`src/rtl/vga_pattern_pkg.sv`:
```
// Shared types and defaults for the VGA test-pattern sequencer and the
// pattern generators that consume its outputs.
package vga_pattern_pkg;

  typedef enum logic [1:0] {
    PAT_BAR      = 2'd0,
    PAT_CHECKER  = 2'd1,
    PAT_GRADIENT = 2'd2,
    PAT_SOLID    = 2'd3
  } pattern_e;

  typedef enum logic {
    WAIT_SYNC = 1'b0,
    SHOW      = 1'b1
  } seq_state_e;

  localparam int HOLD_FRAMES_DEF = 120;
  localparam int H_SIZE_DEF      = 10;
  localparam int V_SIZE_DEF      = 10;

endpackage

```
`src/rtl/vga_pattern_sequencer_if.sv`:
```
// Bus between the timing generator / user controls and the pattern sequencer.
interface vga_pattern_sequencer_if
  import vga_pattern_pkg::*;
#(
  parameter int H_SIZE   = H_SIZE_DEF,
  parameter int V_SIZE   = V_SIZE_DEF,
  parameter int NUM_BARS = 8
) ();

  logic [H_SIZE-1:0]           vga_hc;
  logic [V_SIZE-1:0]           vga_vc;
  logic                        next_req;
  logic                        auto_en;
  pattern_e                    pattern_sel;
  logic                        pattern_valid;
  logic [$clog2(NUM_BARS)-1:0] bar_idx;
  logic                        active;
  logic [15:0]                 frame_cnt;

  modport master (
    output vga_hc, vga_vc, next_req, auto_en,
    input  pattern_sel, pattern_valid, bar_idx, active, frame_cnt
  );

  modport slave (
    input  vga_hc, vga_vc, next_req, auto_en,
    output pattern_sel, pattern_valid, bar_idx, active, frame_cnt
  );

endinterface

```
`src/rtl/bar_index_counter.sv`:
```
// Maps the horizontal counter to a vertical-bar index, one cycle late.
// The last bar index is held through horizontal blanking.
module bar_index_counter #(
  parameter int H_SIZE   = 10,
  parameter int BAR_W    = 80,
  parameter int NUM_BARS = 8
) (
  input  logic                        pixel_clk,
  input  logic                        reset,
  input  logic [H_SIZE-1:0]           vga_hc,
  output logic [$clog2(NUM_BARS)-1:0] bar_idx
);

  localparam int PIX_W = $clog2(BAR_W + 1);
  localparam int IDX_W = $clog2(NUM_BARS);

  logic [PIX_W-1:0] pix_cnt;

  // NOTE: sequential state uses non-blocking assignments so every register
  // samples the pre-edge values of the others, independent of statement order.
  always_ff @(posedge pixel_clk) begin
    if (reset) begin
      pix_cnt <= '0;
      bar_idx <= '0;
    end else if (vga_hc == '0) begin
      pix_cnt <= '0;
      bar_idx <= '0;
    end else if (pix_cnt == PIX_W'(BAR_W - 1)) begin
      pix_cnt <= '0;
      if (bar_idx != IDX_W'(NUM_BARS - 1)) begin
        bar_idx <= bar_idx + IDX_W'(1);
      end
    end else begin
      pix_cnt <= pix_cnt + PIX_W'(1);
    end
  end

endmodule

```
`src/rtl/vga_pattern_sequencer.sv`:
```
// Selects the active test pattern, switching only on frame boundaries, and
// provides the per-pixel bar index and active-area flag.
module vga_pattern_sequencer
  import vga_pattern_pkg::*;
#(
  parameter int NUM_PATTERNS = 4,
  parameter int HOLD_FRAMES  = HOLD_FRAMES_DEF,
  parameter int H_ACTIVE     = 640,
  parameter int V_ACTIVE     = 480,
  parameter int NUM_BARS     = 8,
  parameter int BAR_W        = H_ACTIVE / NUM_BARS,
  parameter int H_SIZE       = H_SIZE_DEF,
  parameter int V_SIZE       = V_SIZE_DEF
) (
  input logic                    pixel_clk,
  input logic                    reset,
  vga_pattern_sequencer_if.slave bus
);

  localparam int HOLD_W = $clog2(HOLD_FRAMES + 1);

  seq_state_e        state_q, state_d;
  pattern_e          sel_q, sel_d;
  logic              valid_q, valid_d;
  logic [15:0]       frame_cnt_q, frame_cnt_d;
  logic [HOLD_W-1:0] hold_q, hold_d;
  logic              pending_q, pending_d;
  logic              active_q;
  logic              frame_start;
  logic              hold_done;
  logic              advance;

  assign frame_start = (bus.vga_hc == '0) && (bus.vga_vc == '0);
  assign hold_done   = bus.auto_en && (hold_q == HOLD_W'(HOLD_FRAMES - 1));

  always_ff @(posedge pixel_clk) begin
    if (reset) begin
      state_q     <= WAIT_SYNC;
      sel_q       <= PAT_BAR;
      valid_q     <= 1'b0;
      frame_cnt_q <= '0;
      hold_q      <= '0;
      pending_q   <= 1'b0;
      active_q    <= 1'b0;
    end else begin
      state_q     <= state_d;
      sel_q       <= sel_d;
      valid_q     <= valid_d;
      frame_cnt_q <= frame_cnt_d;
      hold_q      <= hold_d;
      pending_q   <= pending_d;
      active_q    <= (bus.vga_hc < H_SIZE'(H_ACTIVE)) &&
                     (bus.vga_vc < V_SIZE'(V_ACTIVE));
    end
  end

  // NOTE: every signal written here gets a default first, so no path through
  // the case statement can leave one unassigned and infer a latch.
  always_comb begin
    state_d     = state_q;
    sel_d       = sel_q;
    valid_d     = valid_q;
    frame_cnt_d = frame_cnt_q;
    hold_d      = hold_q;
    pending_d   = pending_q;
    advance     = 1'b0;

    unique case (state_q)
      WAIT_SYNC: begin
        pending_d = 1'b0;
        if (frame_start) begin
          state_d     = SHOW;
          valid_d     = 1'b1;
          frame_cnt_d = 16'd1;
        end
      end
      SHOW: begin
        if (bus.next_req) begin
          pending_d = 1'b1;
        end
        if (frame_start) begin
          frame_cnt_d = frame_cnt_q + 16'd1;
          // A request landing on the boundary cycle itself counts for this frame.
          advance = pending_q || bus.next_req || hold_done;
          if (advance) begin
            sel_d     = (sel_q == pattern_e'(NUM_PATTERNS - 1)) ? PAT_BAR
                                                                 : pattern_e'(sel_q + 2'd1);
            hold_d    = '0;
            pending_d = 1'b0;
          end else if (bus.auto_en) begin
            hold_d = hold_q + HOLD_W'(1);
          end else begin
            hold_d = '0;
          end
        end
      end
      default: state_d = WAIT_SYNC;
    endcase
  end

  bar_index_counter #(
    .H_SIZE   (H_SIZE),
    .BAR_W    (BAR_W),
    .NUM_BARS (NUM_BARS)
  ) u_bar_index_counter (
    .pixel_clk (pixel_clk),
    .reset     (reset),
    .vga_hc    (bus.vga_hc),
    .bar_idx   (bus.bar_idx)
  );

  assign bus.pattern_sel   = sel_q;
  assign bus.pattern_valid = valid_q;
  assign bus.frame_cnt     = frame_cnt_q;
  assign bus.active        = active_q;

endmodule

```
`src/flat_wrapper.sv`:
```
// flat-port wrapper written by rule: the top's interface ports become plain ports
module vga_pattern_sequencer_flat import vga_pattern_pkg::*;
#(
  parameter int NUM_PATTERNS = 4,
  parameter int HOLD_FRAMES  = HOLD_FRAMES_DEF,
  parameter int H_ACTIVE     = 640,
  parameter int V_ACTIVE     = 480,
  parameter int NUM_BARS     = 8,
  parameter int BAR_W        = H_ACTIVE / NUM_BARS,
  parameter int H_SIZE       = H_SIZE_DEF,
  parameter int V_SIZE       = V_SIZE_DEF
)
  (pixel_clk, reset, bus_vga_hc, bus_vga_vc, bus_next_req, bus_auto_en, bus_pattern_sel, bus_pattern_valid, bus_bar_idx, bus_active, bus_frame_cnt);
  vga_pattern_sequencer_if #(.H_SIZE(H_SIZE), .V_SIZE(V_SIZE), .NUM_BARS(NUM_BARS)) bus_i ();
  input logic pixel_clk;
  input logic reset;
  input wire logic [$bits(bus_i.vga_hc)-1:0] bus_vga_hc;
  input wire logic [$bits(bus_i.vga_vc)-1:0] bus_vga_vc;
  input wire logic [$bits(bus_i.next_req)-1:0] bus_next_req;
  input wire logic [$bits(bus_i.auto_en)-1:0] bus_auto_en;
  output wire logic [$bits(bus_i.pattern_sel)-1:0] bus_pattern_sel;
  output wire logic [$bits(bus_i.pattern_valid)-1:0] bus_pattern_valid;
  output wire logic [$bits(bus_i.bar_idx)-1:0] bus_bar_idx;
  output wire logic [$bits(bus_i.active)-1:0] bus_active;
  output wire logic [$bits(bus_i.frame_cnt)-1:0] bus_frame_cnt;
  assign bus_i.vga_hc = bus_vga_hc;
  assign bus_i.vga_vc = bus_vga_vc;
  assign bus_i.next_req = bus_next_req;
  assign bus_i.auto_en = bus_auto_en;
  assign bus_pattern_sel = bus_i.pattern_sel;
  assign bus_pattern_valid = bus_i.pattern_valid;
  assign bus_bar_idx = bus_i.bar_idx;
  assign bus_active = bus_i.active;
  assign bus_frame_cnt = bus_i.frame_cnt;
  vga_pattern_sequencer #(.NUM_PATTERNS(NUM_PATTERNS), .HOLD_FRAMES(HOLD_FRAMES), .H_ACTIVE(H_ACTIVE), .V_ACTIVE(V_ACTIVE), .NUM_BARS(NUM_BARS), .BAR_W(BAR_W), .H_SIZE(H_SIZE), .V_SIZE(V_SIZE)) u_core (.pixel_clk(pixel_clk), .reset(reset), .bus(bus_i));
endmodule
```
`config.mk`:
```
export PLATFORM = asap7
export DESIGN_NAME = vga_pattern_sequencer_flat
export DESIGN_NICKNAME = d
export VERILOG_FILES = /design/src/rtl/vga_pattern_pkg.sv /design/src/rtl/vga_pattern_sequencer_if.sv /design/src/rtl/bar_index_counter.sv /design/src/rtl/vga_pattern_sequencer.sv /design/src/flat_wrapper.sv
export SDC_FILE = /design/constraint.sdc
export NUM_CORES = 1
export LEC_CHECK = 0
export BUFFER_PORTS_ARGS = -buffer_cell BUFx2_ASAP7_75t_R
export CAP_MARGIN = 20
export CORE_ASPECT_RATIO = 1.5
export CORE_MARGIN = 2
export CORE_UTILIZATION = 45
export CORNER = WC
export CTS_BUF_LIST = BUFx4_ASAP7_75t_R
export DETAILED_ROUTE_END_ITERATION = 10
export PLACE_DENSITY_LB_ADDON = 0.2
export SLEW_MARGIN = 20
export SYNTH_ARGS = -nofsm -noshare
export SYNTH_HDL_FRONTEND = slang
export SYNTH_SLANG_ARGS = --single-unit
```
`constraint.sdc`:
```
# times in ps, capacitances in fF
create_clock -name pixel_clk -period 1320 [get_ports pixel_clk]
set_clock_uncertainty 15 [all_clocks]
set_input_delay 264 -clock pixel_clk [delete_from_list [all_inputs] [get_ports pixel_clk]]
set_output_delay 264 -clock pixel_clk [all_outputs]
set_load 5 [all_outputs]
```
# Yosys cells after proc, flatten, opt, wreduce, memory -nomap -nowiden

Cells that the tools add are included.
W data, S select, Z words.

Bits in registers: 39
Bits of input ports: 24
Output and inout bits: 23
Logic and storage cells: 49

$add $sub $neg: 5
$lt $le $gt $ge: 2
Equal/unequal tests: 6
Mux-type cells: 12
Bitwise logic cells: 1
Reduce and logical (&&, ||, !) cells: 14

Operators with widths:

| operator                | count |
|---|---|
| $mux W16                | 2 |
| $pmux W16 S2            | 1 |
| $logic_not A10 Y1       | 2 |
| $add A16 B1 Y16 const B | 1 |
| $add A7 B1 Y7 const B   | 2 |
| $eq A7 B7 Y1 const B    | 2 |
| $mux W7                 | 2 |
| $lt A10 B10 Y1 const B  | 1 |
| $lt A10 B9 Y1 const B   | 1 |
| $reduce_and A2 Y1       | 4 |
| $mux W1                 | 5 |
| $add A3 B1 Y3 const B   | 1 |
| $logic_and A1 B1 Y1     | 3 |
| $ne A3 B3 Y1 const B    | 1 |
| $reduce_and A3 Y1       | 1 |
| $reduce_or A3 Y1        | 1 |
| $add A2 B1 Y2 const B   | 1 |
| $eq A2 B2 Y1 const B    | 1 |
| $logic_or A1 B1 Y1      | 2 |
| $mux W2                 | 1 |
| $ne A2 B1 Y1 const B    | 1 |
| $ne A2 B2 Y1 const B    | 1 |
| $pmux W1 S2             | 1 |
| $reduce_or A2 Y1        | 1 |
| $not A1 Y1              | 1 |

# Logic depth before layout (Yosys ltp)

Gate-level depths: netlist of run 1.

Depth after elaboration: 6
Mapped depth: 7
Mapped depth without buffers: 5

# Modules after synthesis

From an unflattened synthesis of run 1, not the netlist that was laid out.

Cells, all modules: 233
Area total of the unflattened synthesis: 29.699 µm²

Modules (own cells, without submodules):

| module                | times used | cells an instance | area an instance (µm²) | seq. area each (µm²) |
|---|---|---|---|---|
| vga_pattern_sequencer | 1          | 179               | 22.657                 | 8.456 |
| bar_index_counter     | 1          | 54                | 7.042                  | 2.916 |

# Least setup slack after synthesis of run 1

OpenSTA, ideal clock, no wires.

Kind: input -> register
From: input bus_vga_hc[6]
To: register u_core.frame_cnt_q[10] (netlist: u_core.bus.frame_cnt[10])
Setup time: 29.7 ps
Data arrival time: 597.6 ps
Data required time: 1275.3 ps
Setup slack: 677.7 ps
Stages: 6
Path buffers: 1
Cell sequence: OR4x1 > OR3x1 > BUFx2 > OR5x1 > OAI21x1 > AND3x1

Longest elaborated chain between the ends: 4
Elaborated cells on any way between the ends: 5
Those cells by class: 2 x eq/ne; 3 x reduce/logical

RTL lines:

| item                                                                 | RTL line                    | source |
|---|---|---|
| from (decl)                                                          | flat_wrapper.sv:17          | `input wire logic [$bits(bus_i.vga_hc)-1:0] bus_vga_hc;` |
| $logic_not A10 Y1 *                                                  | vga_pattern_sequencer.sv:33 | `assign frame_start = (bus.vga_hc == '0) && (bus.vga_vc == '0);` |
| $logic_and A1 B1 Y1 *                                                | vga_pattern_sequencer.sv:33 |  |
| $ne A2 B2 Y1 (no source line) / $ne A2 B1 Y1 (equally long branches) | -                           |  |
| $reduce_and A2 Y1 (no source line) *                                 | -                           |  |
| to (signal assigned)                                                 | vga_pattern_sequencer.sv:49 | `frame_cnt_q <= frame_cnt_d;` |
| to (decl)                                                            | vga_pattern_sequencer.sv:25 | `logic [15:0] frame_cnt_q, frame_cnt_d;` |

Mark *: on every way between the ends. The rest lies on a longest branch, timed or not.
A chain may end at the register's enable or synchronous reset.

# Worst setup path in the final report of run 1

From: input bus_vga_hc[9]
To: register u_core.hold_q[3]

Longest elaborated chain between the ends: 3

RTL lines:

| item                               | RTL line                    | source |
|---|---|---|
| $logic_not A10 Y1                  | vga_pattern_sequencer.sv:33 |  |
| $logic_and A1 B1 Y1                | vga_pattern_sequencer.sv:33 |  |
| $reduce_and A2 Y1 (no source line) | -                           |  |
| to (signal assigned)               | vga_pattern_sequencer.sv:50 | `hold_q <= hold_d;` |
| to (decl)                          | vga_pattern_sequencer.sv:26 | `logic [HOLD_W-1:0] hold_q, hold_d;` |

Every way passes these cells.

==> impl_metrics.csv, run 1 <==
group,metric,value,unit
yosys,netlist_top_cells_count,"DFFHQNx1 (39), INVx1 (30), AND3x1 (18), OR3x1 (18), OR4x1 (14)",
worst_setup_path,r2r_start,"u_core.bus.frame_cnt[0]",
timing,drv_slew,0,
pwr,vdd_drop_max,392,uV
clock_tree,clk_pin_slew,36,ps
yosys,synth.largest_area_cell,"DFFHQNx1",
worst_hold_path,whs_path_depth,1,
placement,place_area,32.4,sq um
timing,fin_crit,590,ps
final_layout,fin_area,33.1,sq um
worst_setup_path,worstSetupPathType,"primary input to flip-flop",
floorplan,io_pins,47,
floorplan,row_count,35,
worst_setup_path,cp.arrival,638,ps
timing,fin_crit_sh,44.7,%
timing,tightest_slew,164,ps
yosys,synth_nets,242,
final_layout,fin_nets,284,
worst_setup_path,reg2reg_to,"u_core.bus.frame_cnt[10]",
final_layout,area_growth,18.7,%
clock_tree,cts_made_buffers,5,
worst_setup_path,crit_fanout,15,
clock_tree,insertion_delay,81,ps
timing,hold_viol,0,
pwr,leakage,0.415,uW
worst_setup_path,crit_required,1367,ps
clock_tree,cts.repair.resized,0,
yosys,ys_seq_area_share,40.8,%
yosys,ys.flop_type,"DFFHQNx1",
final_layout,n_antenna_cell,0,
floorplan,die_y,13.6,um
detailed_routing,wl_per_cell,1.55,um
clock_tree,clockBufferDepth,2,
clock_tree,clock-sinks,39,
global_routing,grt_pass1_wl,828,um
global_routing,grt_max_degree,16,
yosys,yosysTopAreaCellShare,40.8,%
clock_tree,htree_num_levels,2,
yosys,synthCells,218,
final_layout,final_util,55.0,%
worst_setup_path,end_kind,"flip-flop",
clock_tree,cts-root-buf,"BUFx4",
worst_setup_path,cp_common_cell,"OR3x1",
global_routing,track_usage,4.42,%
placement,place_ws,641,ps
global_routing,grtUsagem3,8.33,%
detailed_routing,drt-pass1-iter-count,3,
timing,relSlewSlack,48.9,%
placement,routabilityCongestion,0.527,
detailed_routing,drc,0,
floorplan,start_util,46.3,%
timing,rsz0062_at_grt,"false",
worst_setup_path,start_kind,"primary input",
placement,hpwlAfterDp,415,um
worst_setup_path,cp_slowest_stage_delay,102,ps
global_routing,grt_pass1_vias,1894,
yosys,synth_cell_types,24,
yosys,synth.most_common_cell,"DFFHQNx1",
yosys,synthTopCellsByArea,"DFFHQNx1 (41%), AND3x1 (5.6%), OR3x1 (5.6%), OR4x1 (5.1%), OAI21x1 (5.0%)",
yosys,yosys_warnings,1,
clock_tree,hold_buffers,0,
detailed_routing,wl,513,um
pwr,p_per_area,1400,nW/um^2
timing,fmax,1690,MHz
yosys,ys_ff_latch,39,
placement,port_buffers,46,
yosys,synth.avg_cell_area,0.128,sq um
floorplan,fp.coreArea,60.2,sq um
status,status,"finished clean",
worst_hold_path,min_path_type,"flip-flop to flip-flop",
worst_setup_path,critical_path.cell_chain,"BUFx2 > OR4x1 > OR3x1 > OR3x1 > XOR2x2 > AND2x2",
final_layout,drive_gt1_share,35.2,%
yosys,synthArstFlopShare,0,%
global_routing,busiest_layer,"M2",
worst_setup_path,r2r_setup_slack,855,ps
global_routing,m4_usage,2.05,%
worst_hold_path,hold-path-endpoint,"u_core.bus.frame_cnt[14]",
timing,fin_setup_tns,0,ps
run,drv_cap,0,
worst_hold_path,min-delay-start,"u_core.bus.frame_cnt[14]",
floorplan,die_w,10.4,um
detailed_routing,drt_iter0_drc,26,
yosys,syn_area,27.9,sq um
global_routing,grt-ovfl-total,0,
timing,finalWorstSetupSlack,730,ps
detailed_routing,vias,1942,
detailed_routing,vias_per_cell,5.87,
floorplan,die_area,142,sq um
worst_setup_path,rr_worst_depth,5,
detailed_routing,antenna_left,0,
clock_tree,post-cts-setup-buffer-count,0,
global_routing,use_m2,8.93,%
worst_setup_path,cpMaxStageDelayCell,"OR3x1",
clock_tree,cts_tree,"built",
timing,final-setup-viol-count,0,
-- registers in the layout (all words and copies together), names as in the netlist --
signal	flops
u_core.bus.active	1
u_core.bus.frame_cnt	16
u_core.bus.pattern_sel	2
u_core.bus.pattern_valid	1
u_core.hold_q	7
u_core.pending_q	1
u_core.state_q	1
u_core.u_bar_index_counter.bar_idx	3
u_core.u_bar_index_counter.pix_cnt	7
-- logic make-up after synthesis --
group	share of synthesized area, %
XOR/XNOR	4.60
AND/OR/NAND/NOR	30.5
flip-flops	40.8
buffers and inverters	7.95
AO/OA/AOI/OAI	16.2
-- worst max-delay path by stage --
stage                        from                  endpoint
finish              bus_vga_hc[9]          u_core.hold_q[3]
global route        bus_vga_hc[9]          u_core.hold_q[3]
CTS                 bus_vga_hc[9]  u_core.bus.frame_cnt[10]
detailed placement  bus_vga_hc[9]          u_core.hold_q[3]
global placement    bus_vga_hc[9]          u_core.hold_q[3]
floorplan           bus_vga_hc[6]  u_core.bus.frame_cnt[10]
-- report_power, final --
| group | internal (uW) | switching (uW) | total [uW] |
|---|---|---|---|
| combinational | 1.53 | 1.26 | 3.09 |
| sequential | 27.6 | 0.228 | 28.0 |
| clock | 5.98 | 9.43 | 15.4 |
-- cells in the final DEF (no fill, tap or decap) --
cell      count
AND2x2        9
AND3x1       18
AND4x1        2
AO21x1        8
AOI211x1      1
AOI21x1       8
BUFx2        46
BUFx4         5
DFFHQNx1     39
INVx1        30
INVx2         2
INVx4         1
NAND2x1       9
NOR2x1        2
NOR3x1        4
OA211x2       4
OA21x2        6
OA31x2        1
OAI21x1      12
OR2x2        10
OR3x1        18
OR4x1        14
OR5x1         4
XNOR2x2       4
XOR2x2        4
-- through the flow --
stage | hold slack [ps] | cells | power (uW)
floorplan | 65.6 | 218 | 31.0
global placement | 69.2 | 323 | 32.2
detailed placement | 68.8 | 323 | 32.2
CTS | 68.8 | 331 | 46.7
global route | 71.3 | 331 | 47.6
finish | 67.9 | 331 | 46.5
-- layout make-up --
cell class              instances  area, sq um
clock buffers                   5        0.510
clock inverters                 3        0.204
fillers                       373         27.1
inverters                      30         1.31
multi-input cells             138         14.3
flip-flops and latches         39         11.4
well taps                      70         2.04
repair buffers                 46         3.35
-- layer usage --
layer / wire length, um / vias up
M7: 0 / -
M6: 0 / 0
M5: 42 / 0
M4: 33 / 32
M3: 236 / 74
M2: 201 / 1010
M1: - / 826
-- worst max-delay path: cells and delay by family --
family	cells	cell delay, ps
simple gates	4	284
xor+xnor	1	60
buf+inv	1	25
Note: power is estimated with default switching activity, not from simulation.
==> inputs of run 2 (changes only) <==
==> constraint.sdc (replaced) <==
# times in ps, capacitances in fF
create_clock -name pixel_clk -period 600 [get_ports pixel_clk]
set_clock_uncertainty 15 [all_clocks]
set_input_delay 120 -clock pixel_clk [delete_from_list [all_inputs] [get_ports pixel_clk]]
set_output_delay 120 -clock pixel_clk [all_outputs]
set_load 5 [all_outputs]
==> run 2 against run 1 <==
Effect of this change: clock power increased by 130%; utilization about the same; largest cell class unchanged; critical path type is now flip-flop to flip-flop; combinational power increased by 110%.
==> impl_metrics.csv, run 2 (synthesis results as in run 1) <==
group,metric,value,unit
status,status,"finished clean",
pwr,total_power,103,uW
timing,rsz0062_at_grt,"false",
floorplan,io_pins,47,
clock_tree,post-cts-setup-buffer-count,0,
pwr,p_per_area,3110,nW/um^2
clock_tree,clock-sinks,39,
placement,port_buffers,46,
worst_hold_path,min-delay-start,"bus_vga_vc[9]",
pwr,clock_power_share,34.2,%
detailed_routing,drt_iter0_drc,33,
detailed_routing,vias,1979,
detailed_routing,drc,0,
clock_tree,htree_num_levels,2,
worst_setup_path,end_kind,"flip-flop",
pwr,internal_power,77.7,uW
timing,fin_setup_tns,0,ps
timing,fin_crit_sh,77.3,%
global_routing,grt_max_degree,16,
timing,tightest_slew,167,ps
worst_setup_path,r2r_start,"u_core.bus.frame_cnt[0]",
final_layout,area_growth,18.8,%
worst_setup_path,crit_fanout,6,
timing,final-setup-viol-count,0,
final_layout,layout_commonest_cell,"BUFx2",
worst_setup_path,cp.arrival,511,ps
floorplan,row_count,35,
floorplan,fp.coreArea,60.2,sq um
pwr,combPwrFrac,6.3,%
floorplan,die_y,13.6,um
clock_tree,clockBufferDepth,2,
worst_hold_path,min_path_type,"primary input to flip-flop",
global_routing,grt_pass1_wl,829,um
run,drv_cap,0,
timing,finalWorstSetupSlack,136,ps
pwr,seq_power_share,59.5,%
placement,hpwlAfterDp,412,um
worst_setup_path,r2r_setup_slack,136,ps
floorplan,die_w,10.4,um
detailed_routing,antenna_left,0,
detailed_routing,wl,518,um
global_routing,track_usage,4.43,%
detailed_routing,drt-pass1-iter-count,4,
timing,fin_crit,464,ps
final_layout,drive_gt1_share,35.2,%
worst_setup_path,start_kind,"flip-flop",
worst_setup_path,worstSetupPathType,"flip-flop to flip-flop",
clock_tree,cts_tree,"built",
pwr,p_switching,25.0,uW
worst_setup_path,crit_required,647,ps
floorplan,start_util,46.3,%
pwr,vdd_drop_max,962,uV
clock_tree,cts-root-buf,"BUFx4",
timing,relSlewSlack,48.0,%
final_layout,fin_nets,284,
timing,hold_viol,0,
placement,place_ws,64.4,ps
final_layout,n_antenna_cell,0,
floorplan,die_area,142,sq um
clock_tree,insertion_delay,82,ps
clock_tree,cts.repair.resized,0,
clock_tree,cts_made_buffers,5,
placement,routabilityCongestion,0.528,
final_layout,largest_reg_flops,16,
timing,fmax,2160,MHz
detailed_routing,wl_per_cell,1.56,um
clock_tree,clk_pin_slew,37,ps
global_routing,grt-ovfl-total,0,
global_routing,grt_pass1_vias,1856,
worst_setup_path,crit_start,"u_core.bus.frame_cnt[0]",
pwr,swShare,24.3,%
clock_tree,hold_buffers,0,
final_layout,final_cell_mix,"BUFx2 (46), DFFHQNx1 (39), INVx1 (30)",
timing,drv_slew,0,
detailed_routing,vias_per_cell,5.98,
pwr,leakage,0.416,uW
-- run 2: changes by cell type in the layout (fill, tap and decap cells not counted) --
cell   previous run  this run
INVx2             2         1
INVx3             0         1
INVx4             1         0
INVx5             0         1
-- run 2: area by class of cell --
class	instances	area, sq um
clock buffer	5	0.510
timing repair buffer	46	3.35
clock inverter	3	0.233
fill	346	27.1
tap	70	2.04
multi-input combinational	138	14.3
inverter	30	1.31
sequential	39	11.4
-- run 2: worst max-delay path: stages, from the launching register on --
cell and delay [ps]:
DFFHQNx1 110, OR4x1 92, OR3x1 66, OR5x1 98, OAI21x1 24, AND3x1 39
-- run 2: layer usage --
| layer | wire [um] | vias to the layer above | track usage, % |
|---|---|---|---|
| M1 | - | 826 | - |
| M2 | 193 | 1026 | 8.76 |
| M3 | 242 | 95 | 8.53 |
| M4 | 41 | 32 | 2.19 |
| M5 | 40 | 0 | 2.26 |
| M6 | 0 | 0 | 0 |
| M7 | 0 | - | 0 |
-- run 2: power groups by stage --
stage | Combinational (uW) | Sequential [uW] | Clock [uW]
final | 6.45 | 61.4 | 35.3
after global routing | 6.78 | 61.3 | 37.4
after global placement | 6.44 | 63.9 | 0
after detailed placement | 6.47 | 63.9 | 0
after CTS | 6.50 | 61.4 | 35.7
after floorplan | 4.00 | 63.9 | 0
-- run 2: path summary, 6_finish.rpt --
| path | cells past startpoint | end |
|---|---|---|
| setup / recovery | 5 | u_core.bus.frame_cnt[10] |
| setup reg to reg | 5 | u_core.bus.frame_cnt[10] |
| hold / removal | 3 | u_core.bus.active |
| hold reg to reg | 1 | u_core.bus.frame_cnt[14] |
-- run 2: metrics by stage --
step | hold WS [ps] | area (sq um) | std cells | util [%]
after CTS | 49.2 | 33.1 | 331 | 55.0
after floorplan | 65.6 | 27.9 | 218 | -
after detailed placement | 69.8 | 32.4 | 323 | 53.8
after global routing | 49.1 | 33.1 | 331 | 55.0
final | 49.1 | 33.1 | 331 | 55.0
after global placement | 69.2 | 32.4 | 323 | 53.8
==> inputs of run 3 (changes only) <==
--- a/config.mk
+++ b/config.mk
@@ -5,6 +5,7 @@
 export SDC_FILE = /design/constraint.sdc
 export NUM_CORES = 1
 export LEC_CHECK = 0
+export ABC_AREA = 1
 export BUFFER_PORTS_ARGS = -buffer_cell BUFx2_ASAP7_75t_R
 export CAP_MARGIN = 20
 export CORE_ASPECT_RATIO = 1.5
==> constraint.sdc (replaced) <==
# times in ps, capacitances in fF
create_clock -name pixel_clk -period 460 [get_ports pixel_clk]
set_clock_uncertainty 15 [all_clocks]
set_input_delay 92 -clock pixel_clk [delete_from_list [all_inputs] [get_ports pixel_clk]]
set_output_delay 92 -clock pixel_clk [all_outputs]
set_load 5 [all_outputs]
==> run 3 against run 2 <==
Effect of this change: synthesized cell count is 34% higher; register-to-register slack worse by 92 ps; synthesized area is 27% higher; clock power is 30% higher; die area is 18% higher; cell count is 29% higher; maximum frequency is 12% higher; final area is 26% higher; count of clock-buffer cells in the layout stayed put; worst hold slack worse by 0.063 ps; power is 31% higher; sequential cell count stayed put; critical endpoint is now u_core.bus.frame_cnt[11]; largest cell class unchanged.
==> impl_metrics.csv, run 3 <==
group,metric,value,unit
status,status,"finished clean",
detailed_routing,vias,2337,
yosys,synth.avg_cell_area,0.122,sq um
yosys,synthCells,292,
worst_setup_path,r2r_start,"u_core.bus.frame_cnt[5]",
pwr,p_per_area,3240,nW/um^2
yosys,syn_area,35.5,sq um
final_layout,n_antenna_cell,0,
timing,relSlewSlack,55.8,%
placement,routabilityCongestion,0.562,
clock_tree,clockBufferDepth,2,
yosys,synth.largest_area_cell,"DFFHQNx1",
global_routing,grt-ovfl-total,0,
clock_tree,hold_buffers,0,
pwr,seq_power_share,58.7,%
pwr,p_switching,34.2,uW
worst_setup_path,reg2reg_to,"u_core.bus.frame_cnt[11]",
yosys,synthTopCellsByArea,"DFFHQNx1 (32%), NAND2x1 (12%), NOR2x1 (10%), AOI21x1 (6.2%), INVx1 (5.4%)",
detailed_routing,wl_per_cell,1.53,um
global_routing,grt_pass1_wl,1090,um
timing,tightest_slew,142,ps
final_layout,fin_area,41.9,sq um
final_layout,drive_gt1_share,31.3,%
worst_setup_path,crit_required,507,ps
yosys,netlist_top_cells_count,"NAND2x1 (48), INVx1 (44), NOR2x1 (41), DFFHQNx1 (39), AOI21x1 (19)",
yosys,ys.flop_type,"DFFHQNx1",
detailed_routing,drt-pass1-iter-count,3,
pwr,swShare,25.2,%
clock_tree,clk_pin_slew,38,ps
placement,place_area,41.2,sq um
worst_setup_path,critical_path.cell_chain,"NOR2x1 > NAND3x1 > NOR2x1 > NAND3x1 > NOR2x1 > AND2x2 > NOR2x2",
worst_setup_path,crit_fanout,5,
clock_tree,post-cts-setup-buffer-count,0,
detailed_routing,route.m4.wl,38,um
floorplan,io_pins,47,
clock_tree,cts.repair.resized,0,
floorplan,die_y,14.9,um
detailed_routing,wl,650,um
clock_tree,cts_made_buffers,5,
worst_setup_path,crit_start,"u_core.bus.frame_cnt[5]",
final_layout,largest_reg_flops,16,
detailed_routing,antenna_left,0,
yosys,synth_nets,316,
pwr,vdd_drop_max,1310,uV
final_layout,area_growth,17.9,%
timing,rsz0062_at_grt,"false",
clock_tree,clock-sinks,39,
placement,hpwlAfterDp,548,um
detailed_routing,drt_iter0_drc,51,
timing,fin_setup_tns,0,ps
global_routing,track_usage,4.94,%
floorplan,fp.coreArea,75.6,sq um
floorplan,die_w,11.3,um
worst_hold_path,min_path_type,"primary input to flip-flop",
detailed_routing,drc,0,
worst_setup_path,cp_slowest_stage_delay,99,ps
worst_setup_path,worstSetupPathType,"flip-flop to flip-flop",
worst_setup_path,cpMaxStageDelayCell,"DFFHQNx1",
worst_setup_path,r2r_setup_slack,45,ps
global_routing,grt_max_degree,16,
yosys,synth.most_common_cell,"NAND2x1",
clock_tree,insertion_delay,81,ps
worst_setup_path,end_kind,"flip-flop",
pwr,total_power,136,uW
worst_setup_path,cp_common_cell,"NOR2x1",
yosys,synthArstFlopShare,0,%
pwr,combPwrFrac,7.3,%
final_layout,final_cell_mix,"BUFx2 (51), NAND2x1 (48), INVx1 (44)",
final_layout,layout_commonest_cell,"BUFx2",
run,drv_cap,0,
worst_hold_path,min-delay-start,"bus_vga_hc[9]",
pwr,internal_power,101,uW
yosys,synth_cell_types,32,
worst_setup_path,start_kind,"flip-flop",
worst_setup_path,cp.arrival,462,ps
detailed_routing,wl_m2,213,um
pwr,clock_power_share,33.9,%
final_layout,fin_nets,371,
floorplan,start_util,47.0,%
detailed_routing,vias_per_cell,5.49,
clock_tree,cts_tree,"built",
timing,fmax,2410,MHz
pwr,leakage,0.512,uW
yosys,ys_ff_latch,39,
floorplan,row_count,39,
clock_tree,cts-root-buf,"BUFx4",
timing,fin_crit_sh,90.3,%
clock_tree,htree_num_levels,2,
global_routing,grt_pass1_vias,2433,
timing,final-setup-viol-count,0,
placement,port_buffers,46,
worst_setup_path,rr_worst_depth,7,
timing,hold_viol,0,
floorplan,die_area,168,sq um
detailed_routing,wl_m3,353,um
timing,fin_crit,415,ps
yosys,ys_seq_area_share,32.0,%
timing,drv_slew,0,
yosys,yosysTopAreaCellShare,32.0,%
yosys,yosys_warnings,1,
worst_setup_path,critPathCapture,"u_core.bus.frame_cnt[11]",
[run 3: kinds of logic (layout without fill, tap and decap cells)]
| kind of cell | after synthesis | after routing | share of synthesized area [%] |
|---|---|---|---|
| AND/OR/NAND/NOR | 148 | 148 | 41.9 |
| AO/OA/AOI/OAI | 44 | 44 | 14.2 |
| XOR/XNOR | 9 | 9 | 4.06 |
| flip-flops | 39 | 39 | 32.0 |
| buffers and inverters | 52 | 108 | 7.76 |
[run 3: worst min-delay path by stage]
stage | to | slack [ps] | cells past startpoint
CTS | u_core.bus.active | 48 | 3
detailed placement | u_core.u_bar_index_counter.bar_idx[2] | 66 | 1
finish | u_core.bus.active | 49 | 3
global route | u_core.bus.active | 46 | 3
floorplan | u_core.u_bar_index_counter.bar_idx[2] | 61 | 1
global placement | u_core.u_bar_index_counter.bar_idx[2] | 64 | 1
[run 3: worst max-delay path, delay by kind of cell (launching register included)]
kind	cells	cell delay [ps]
flip-flops	1	99
AND/OR/NAND/NOR	7	281
[run 3: power groups by stage]
stage | registers [uW] | logic [uW] | clock network (uW)
finish | 79.6 | 9.95 | 46.0
global route | 79.5 | 10.5 | 49.7
CTS | 79.6 | 10.1 | 47.1
detailed placement | 82.9 | 10.1 | 0
global placement | 82.9 | 10.0 | 0
floorplan | 82.9 | 6.21 | 0
[run 3: area by class of cell]
cell class	instances	area, sq um
multi-input combinational	201	21.4
inverter	46	2.04
clock buffer	5	0.510
fill	425	33.7
clock inverter	3	0.233
timing repair buffer	54	4.07
sequential	39	11.4
tap	78	2.27
[run 3: per-stage QoR]
stage / hold WS [ps] / worst slack, ps / utilization, % / cells
global route: 45.6 / 22.6 / 55.4 / 426
CTS: 47.6 / 42.8 / 55.4 / 426
global placement: 63.6 / 39.2 / 54.4 / 418
floorplan: 61.2 / 69.9 / - / 292
finish: 49.0 / 44.6 / 55.4 / 426
detailed placement: 66.5 / 35.8 / 54.4 / 418
[run 3: layer usage]
layer / vias to the layer above / global-route usage, % / part of all wire, %
M7: - / 0 / 0
M6: 0 / 0 / 0
M5: 0 / 2.36 / 6.8
M4: 40 / 1.75 / 5.8
M3: 79 / 11.0 / 54
M2: 1196 / 8.70 / 33
M1: 1022 / - / -
